--- src/rtl/snd_vramarb_if.sv ---
// snd_vramarb_if: bundle between the two VRAM requesters, the VRAM read port and the arbiter
// slave  : arbiter side (takes req/adr/vif inputs, drives VRAM request, acks, steered valids, status)
// master : environment side (requesters plus VRAM interface)
interface snd_vramarb_if #(parameter int ADR_W = 23);
  logic             req0, req1;
  logic [ADR_W-1:0] adr0, adr1;
  logic             vif_sndack, vif_sndrdatavld;
  logic             snd_vramreq;
  logic [ADR_W-1:0] snd_vramadr;
  logic             ack0, ack1, rdvld0, rdvld1;
  logic             busy, err_tmo, err_stray;
  modport slave (
    input  req0, req1, adr0, adr1, vif_sndack, vif_sndrdatavld,
    output snd_vramreq, snd_vramadr, ack0, ack1, rdvld0, rdvld1, busy, err_tmo, err_stray
  );
  modport master (
    output req0, req1, adr0, adr1, vif_sndack, vif_sndrdatavld,
    input  snd_vramreq, snd_vramadr, ack0, ack1, rdvld0, rdvld1, busy, err_tmo, err_stray
  );
endinterface

--- src/rtl/snd_vramarb.sv ---
// snd_vramarb: round-robin arbiter of the sound VRAM read port between playback (0) and effect (1) fetch
// clk/rst  : clock, asynchronous active-high reset
// bus      : req0/1+adr0/1 in, vif_sndack/vif_sndrdatavld in, snd_vramreq/adr, ack0/1, rdvld0/1,
//            busy, err_tmo, err_stray out
module snd_vramarb #(
  parameter int BURST_LEN = 4,
  parameter int ADR_W     = 23,
  parameter int TMO_CYC   = 255
) (
  input logic           clk,
  input logic           rst,
  snd_vramarb_if.slave  bus
);
  typedef enum logic [1:0] {IDLE, REQ, DATA} state_t;
  localparam logic [3:0] BL = 4'(BURST_LEN);
  localparam logic [7:0] TM = 8'(TMO_CYC);
  state_t           state_q, state_d;
  logic             owner_q, owner_d, last_grant_q, last_grant_d, req_q, req_d;
  logic             ack0_q, ack0_d, ack1_q, ack1_d, err_tmo_q, err_tmo_d, err_stray_q, err_stray_d;
  logic [3:0]       beat_cnt_q, beat_cnt_d;
  logic [7:0]       tmo_cnt_q, tmo_cnt_d;
  logic [ADR_W-1:0] adr_q, adr_d;
  logic             steer, winner, vld;
  assign vld    = bus.vif_sndrdatavld;
  // a beat arriving with the ack already belongs to the burst
  assign steer  = state_q == DATA || (state_q == REQ && bus.vif_sndack);
  assign winner = bus.req0 & bus.req1 ? ~last_grant_q : bus.req1;
  always_comb begin
    state_d      = state_q;
    owner_d      = owner_q;
    last_grant_d = last_grant_q;
    req_d        = req_q;
    adr_d        = adr_q;
    beat_cnt_d   = beat_cnt_q;
    tmo_cnt_d    = tmo_cnt_q;
    ack0_d       = 1'b0;
    ack1_d       = 1'b0;
    err_tmo_d    = err_tmo_q;
    err_stray_d  = err_stray_q | (vld & ~steer);
    case (state_q)
      IDLE: if (bus.req0 | bus.req1) begin
        owner_d = winner;
        adr_d   = winner ? bus.adr1 : bus.adr0;
        req_d   = 1'b1;
        state_d = REQ;
      end
      REQ: if (bus.vif_sndack) begin
        req_d        = 1'b0;
        ack0_d       = ~owner_q;
        ack1_d       = owner_q;
        last_grant_d = owner_q;
        beat_cnt_d   = {3'b000, vld};
        tmo_cnt_d    = 8'd0;
        state_d      = beat_cnt_d == BL ? IDLE : DATA;
      end
      DATA: if (vld) begin
        beat_cnt_d = beat_cnt_q + 4'd1;
        tmo_cnt_d  = 8'd0;
        state_d    = beat_cnt_d == BL ? IDLE : DATA;
      end else begin
        tmo_cnt_d = tmo_cnt_q + 8'd1;
        err_tmo_d = err_tmo_q | (tmo_cnt_d == TM);
        state_d   = tmo_cnt_d == TM ? IDLE : DATA;
      end
      default: state_d = IDLE;
    endcase
  end
  always_ff @(posedge clk or posedge rst)
    if (rst) begin
      state_q      <= IDLE;
      owner_q      <= 1'b0;
      last_grant_q <= 1'b1;
      req_q        <= 1'b0;
      adr_q        <= '0;
      beat_cnt_q   <= 4'd0;
      tmo_cnt_q    <= 8'd0;
      ack0_q       <= 1'b0;
      ack1_q       <= 1'b0;
      err_tmo_q    <= 1'b0;
      err_stray_q  <= 1'b0;
    end else begin
      state_q      <= state_d;
      owner_q      <= owner_d;
      last_grant_q <= last_grant_d;
      req_q        <= req_d;
      adr_q        <= adr_d;
      beat_cnt_q   <= beat_cnt_d;
      tmo_cnt_q    <= tmo_cnt_d;
      ack0_q       <= ack0_d;
      ack1_q       <= ack1_d;
      err_tmo_q    <= err_tmo_d;
      err_stray_q  <= err_stray_d;
    end
  assign bus.snd_vramreq = req_q;
  assign bus.snd_vramadr = adr_q;
  assign bus.ack0        = ack0_q;
  assign bus.ack1        = ack1_q;
  assign bus.rdvld0      = steer & vld & ~owner_q;
  assign bus.rdvld1      = steer & vld & owner_q;
  assign bus.busy        = state_q != IDLE;
  assign bus.err_tmo     = err_tmo_q;
  assign bus.err_stray   = err_stray_q;
endmodule

--- src/flat_wrapper.sv ---
// flat-port wrapper written by rule: the top's interface ports become plain ports
module snd_vramarb_flat 
#(
  parameter int BURST_LEN = 4,
  parameter int ADR_W     = 23,
  parameter int TMO_CYC   = 255
)
  (clk, rst, bus_req0, bus_req1, bus_adr0, bus_adr1, bus_vif_sndack, bus_vif_sndrdatavld, bus_snd_vramreq, bus_snd_vramadr, bus_ack0, bus_ack1, bus_rdvld0, bus_rdvld1, bus_busy, bus_err_tmo, bus_err_stray);
  snd_vramarb_if #(.ADR_W(ADR_W)) bus_i ();
  input logic clk;
  input logic rst;
  input wire logic [$bits(bus_i.req0)-1:0] bus_req0;
  input wire logic [$bits(bus_i.req1)-1:0] bus_req1;
  input wire logic [$bits(bus_i.adr0)-1:0] bus_adr0;
  input wire logic [$bits(bus_i.adr1)-1:0] bus_adr1;
  input wire logic [$bits(bus_i.vif_sndack)-1:0] bus_vif_sndack;
  input wire logic [$bits(bus_i.vif_sndrdatavld)-1:0] bus_vif_sndrdatavld;
  output wire logic [$bits(bus_i.snd_vramreq)-1:0] bus_snd_vramreq;
  output wire logic [$bits(bus_i.snd_vramadr)-1:0] bus_snd_vramadr;
  output wire logic [$bits(bus_i.ack0)-1:0] bus_ack0;
  output wire logic [$bits(bus_i.ack1)-1:0] bus_ack1;
  output wire logic [$bits(bus_i.rdvld0)-1:0] bus_rdvld0;
  output wire logic [$bits(bus_i.rdvld1)-1:0] bus_rdvld1;
  output wire logic [$bits(bus_i.busy)-1:0] bus_busy;
  output wire logic [$bits(bus_i.err_tmo)-1:0] bus_err_tmo;
  output wire logic [$bits(bus_i.err_stray)-1:0] bus_err_stray;
  assign bus_i.req0 = bus_req0;
  assign bus_i.req1 = bus_req1;
  assign bus_i.adr0 = bus_adr0;
  assign bus_i.adr1 = bus_adr1;
  assign bus_i.vif_sndack = bus_vif_sndack;
  assign bus_i.vif_sndrdatavld = bus_vif_sndrdatavld;
  assign bus_snd_vramreq = bus_i.snd_vramreq;
  assign bus_snd_vramadr = bus_i.snd_vramadr;
  assign bus_ack0 = bus_i.ack0;
  assign bus_ack1 = bus_i.ack1;
  assign bus_rdvld0 = bus_i.rdvld0;
  assign bus_rdvld1 = bus_i.rdvld1;
  assign bus_busy = bus_i.busy;
  assign bus_err_tmo = bus_i.err_tmo;
  assign bus_err_stray = bus_i.err_stray;
  snd_vramarb #(.BURST_LEN(BURST_LEN), .ADR_W(ADR_W), .TMO_CYC(TMO_CYC)) u_core (.clk(clk), .rst(rst), .bus(bus_i));
endmodule
--- config.mk ---
export PLATFORM = ihp-sg13g2
export DESIGN_NAME = snd_vramarb_flat
export DESIGN_NICKNAME = d
export VERILOG_FILES = /design/src/rtl/snd_vramarb_if.sv /design/src/rtl/snd_vramarb.sv /design/src/flat_wrapper.sv
export SDC_FILE = /design/constraint.sdc
export NUM_CORES = 1
export LEC_CHECK = 0
export BUFFER_PORTS_ARGS = -buffer_cell sg13g2_buf_4
export CAP_MARGIN = 20
export CORE_ASPECT_RATIO = 0.6
export CORE_MARGIN = 24
export CORE_UTILIZATION = 45
export CTS_CLUSTER_SIZE = 7
export DETAILED_ROUTE_END_ITERATION = 8
export GPL_ROUTABILITY_DRIVEN = 0
export PLACE_DENSITY = 0.73
export SLEW_MARGIN = 20
export SYNTH_ARGS = -nofsm -noshare
export SYNTH_HDL_FRONTEND = slang
export SYNTH_SLANG_ARGS = --single-unit
--- constraint.sdc ---
create_clock -name clk -period 2 [get_ports clk]
set_clock_uncertainty 0.2 [all_clocks]
set_input_delay 0.2 -clock clk [delete_from_list [all_inputs] [get_ports clk]]
set_output_delay 0.2 -clock clk [all_outputs]
set_load 0.03 [all_outputs]
==> metrics.txt <==
clock share of power=0.106; synthesized area=0.00398 mm²; DR WL Metal3=4120 µm; critical path endpoint=bus_rdvld1; final setup margin=0.308 ns; drt drc=0; YS warnings=1; # Taps=0; row count=18; Synth Instances=186; status=completed; unrepaired setup endpoints after global routing=false; Reg2Reg Capture Point=u_core.bus.snd_vramadr[14]; vias in the first global route=1,934; Fmax=591 MHz; max-slew violations=0; Slew HR=0.853; DRT Metal2 WL=4520 µm; Pre-Repair DR Iteration Count=4; CP startpoint kind=register; Post-CTS Resized=0; pins over their fanout limit=0; 1st-iter DRT viols=127; remaining antenna violation count after routing=0; FF+latch count, synth=44; first-pass GRT wire length=13,200 µm; Least-Margin Pin Slew=0.369 ns; Sw Share=0.277; post-route setup TNS=0 ns; gr ovfl total=0; die area=0.0205 mm²; share of cells above drive strength 1=0.345; Reg power frac=0.522; overall routing resource usage=0.0589; die height=121 µm; flop2flop setup slack=0.56 ns; syn_area_per_cell=21.4 µm²; VDD IR max=13.6 mV; maximum buffer depth of the clock tree=2; CTS Buf Count=9; P per Cell Area=642 mW/mm²; Tcrit/Tclk final=0.846; cells on worst reg2reg path=4; Worst Setup SP=u_core.state_q[1]; max cap viols=0; Worst Path Arrival=1.29 ns; initial antenna violation count=0; Mapped Nets=238; Die Span X=169 µm; largest net degree at the start of global routing=9; postcts setup bufs=0; Layout area overhead=34.4%; CTS tree=done; vias=1,675; clock transition at the registers of the reported paths=0.05 ns; io pins=83; origin of the critical flop-to-flop path=u_core.last_grant_q; cts-stage hold buffer count=2; Buffers on Ports=82; Crit. End Element=primary output; total core area=0.00826 mm²; Critical Path RT=1.60 ns; static leakage=224 nW; Total Power=3.43 mW; detailed-placement wirelength estimate=7330 µm; Switching Power=0.949 mW; Antenna Cells=0; final net count=343; Netlist cell types=31; combinational share of power=0.372; Crit Path Class=register to primary output; # clock sinks=44; Highest Signal Layer=Metal4; Metal4 WL post-DR=88 µm; Final Hold Fails=0; Post-Place Setup Slack=0.402 ns; Int Power=2.48 mW; drt wl/cell=29.8 µm; Starting Density=0.482; endpoints failing setup=0; Seq/Total Area, Yosys=0.541; Critical Path Fanout Max=8; clock latency on the worst-skew pair=0.23 ns; final WL=8730 µm; routed vias/inst=5.72; Final min period=1.69 ns; Hold Crit Class=input pin to register; root buf cell=buf_4; H-Tree Depth=3
-- sequential cells by signal (all words and copies together) (netlist names) --
register                cells
u_core.bus.snd_vramadr     23
u_core.tmo_cnt_q            8
u_core.beat_cnt_q           4
u_core.state_q              2
u_core.bus.ack0             1
u_core.bus.ack1             1
u_core.bus.err_stray        1
u_core.bus.err_tmo          1
u_core.bus.snd_vramreq      1
u_core.last_grant_q         1
u_core.owner_q              1
-- synthesized netlist by cell type --
master | n | area share
a21o_1 | 8 | 0.026
a21oi_1 | 5 | 0.011
a21oi_2 | 1 | 0.0036
a22oi_1 | 1 | 0.0027
and2_1 | 3 | 0.0068
and4_1 | 1 | 0.0036
buf_2 | 2 | 0.0046
buf_4 | 2 | 0.0073
buf_8 | 4 | 0.024
dfrbpq_1 | 44 | 0.54
inv_1 | 7 | 0.0096
inv_2 | 1 | 0.0018
mux2_1 | 42 | 0.19
mux2_2 | 4 | 0.020
nand2_1 | 12 | 0.022
nand2b_1 | 3 | 0.0068
nand3_1 | 7 | 0.016
nand3b_1 | 3 | 0.0096
nand4_1 | 1 | 0.0027
nor2_1 | 3 | 0.0055
nor2b_1 | 2 | 0.0046
nor2b_2 | 1 | 0.0032
nor3_1 | 5 | 0.011
nor4_1 | 2 | 0.0055
o21ai_1 | 13 | 0.030
or2_1 | 1 | 0.0023
or2_2 | 1 | 0.0027
or3_1 | 1 | 0.0032
or4_1 | 1 | 0.0036
xnor2_1 | 3 | 0.011
xor2_1 | 2 | 0.0073
-- logic make-up (layout without fill, tap and decap cells) --
kind of cell / Yosys count / in the layout / synth area share
XOR/XNOR: 5 / 5 / 0.0182
multiplexers: 46 / 46 / 0.211
flip-flops: 44 / 44 / 0.541
AO/OA/AOI/OAI: 28 / 28 / 0.0729
buffers and inverters: 16 / 123 / 0.0469
AND/OR/NAND/NOR: 47 / 47 / 0.109
-- stage by stage --
| stage | std cells | hold slack [ns] | util | instance area [µm²] |
|---|---|---|---|---|
| finish | 293 | 0.0609 | 0.648 | 5350 |
| global route | 293 | 0.0421 | 0.648 | 5350 |
| CTS | 293 | 0.0498 | 0.648 | 5350 |
| detailed placement | 278 | 0.0797 | 0.625 | 5170 |
| global placement | 278 | 0.0753 | 0.625 | 5170 |
| floorplan | 186 | 0.0678 | - | 3980 |
-- critical path, stage by stage (launching register included) --
cell      delay (ns)
dfrbpq_1        0.19
buf_1           0.15
nand2b_1        0.22
and2_1          0.23
nor3_1          0.13
buf_4           0.15
-- power groups by stage --
stage               clock network [mW]  logic, mW  registers, mW
global placement                     0       1.28           1.81
detailed placement                   0       1.30           1.81
floorplan                            0      0.605           2.00
finish                           0.364       1.28           1.79
global route                     0.403       1.37           1.82
CTS                              0.372       1.30           1.80
-- worst min path at each step --
stage	start	endpoint	slack [ns]	depth (start not counted)
2_1_floorplan	u_core.owner_q	u_core.bus.ack0	0.07	1
3_3_place_gp	u_core.bus.err_stray	u_core.bus.err_stray	0.08	1
3_5_place_dp	u_core.bus.err_tmo	u_core.bus.err_tmo	0.08	1
4_1_cts	bus_adr0[7]	u_core.bus.snd_vramadr[7]	0.05	3
5_1_grt	bus_adr0[12]	u_core.bus.snd_vramadr[12]	0.04	3
6_report	bus_adr0[20]	u_core.bus.snd_vramadr[20]	0.06	3
-- metal layers --
| metal | global-route usage | vias to the layer above |
|---|---|---|
| Metal1 | - | 901 |
| Metal2 | 0.139 | 750 |
| Metal3 | 0.101 | 24 |
| Metal4 | 0 | 0 |
| Metal5 | 0 | - |
-- placed cells by master (no fill, tap or decap) --
cell type,n
nand4_1,1
a22oi_1,1
mux2_2,4
a21o_1,8
nor2_1,3
nand2_1,12
nor4_1,2
dlygate4sd3_1,2
nand3_1,7
or4_1,1
a21oi_1,5
and4_1,1
nor2b_2,1
xnor2_1,3
buf_2,2
and2_1,3
or3_1,1
nor3_1,5
mux2_1,42
inv_2,1
inv_1,11
dfrbpq_1,44
buf_1,16
o21ai_1,13
or2_1,1
buf_4,91
or2_2,1
nand3b_1,3
nand2b_1,3
a21oi_2,1
xor2_1,2
nor2b_1,2
-- layout make-up --
| cell class | count | area [µm²] |
|---|---|---|
| multi-input cells | 126 | 1640 |
| clock buffers | 9 | 131 |
| flip-flops and latches | 44 | 2160 |
| clock inverters | 4 | 21.8 |
| fillers | 411 | 2910 |
| inverters | 8 | 45.4 |
| repair buffers | 102 | 1360 |
No activity file was read; power rests on OpenSTA's default activity.
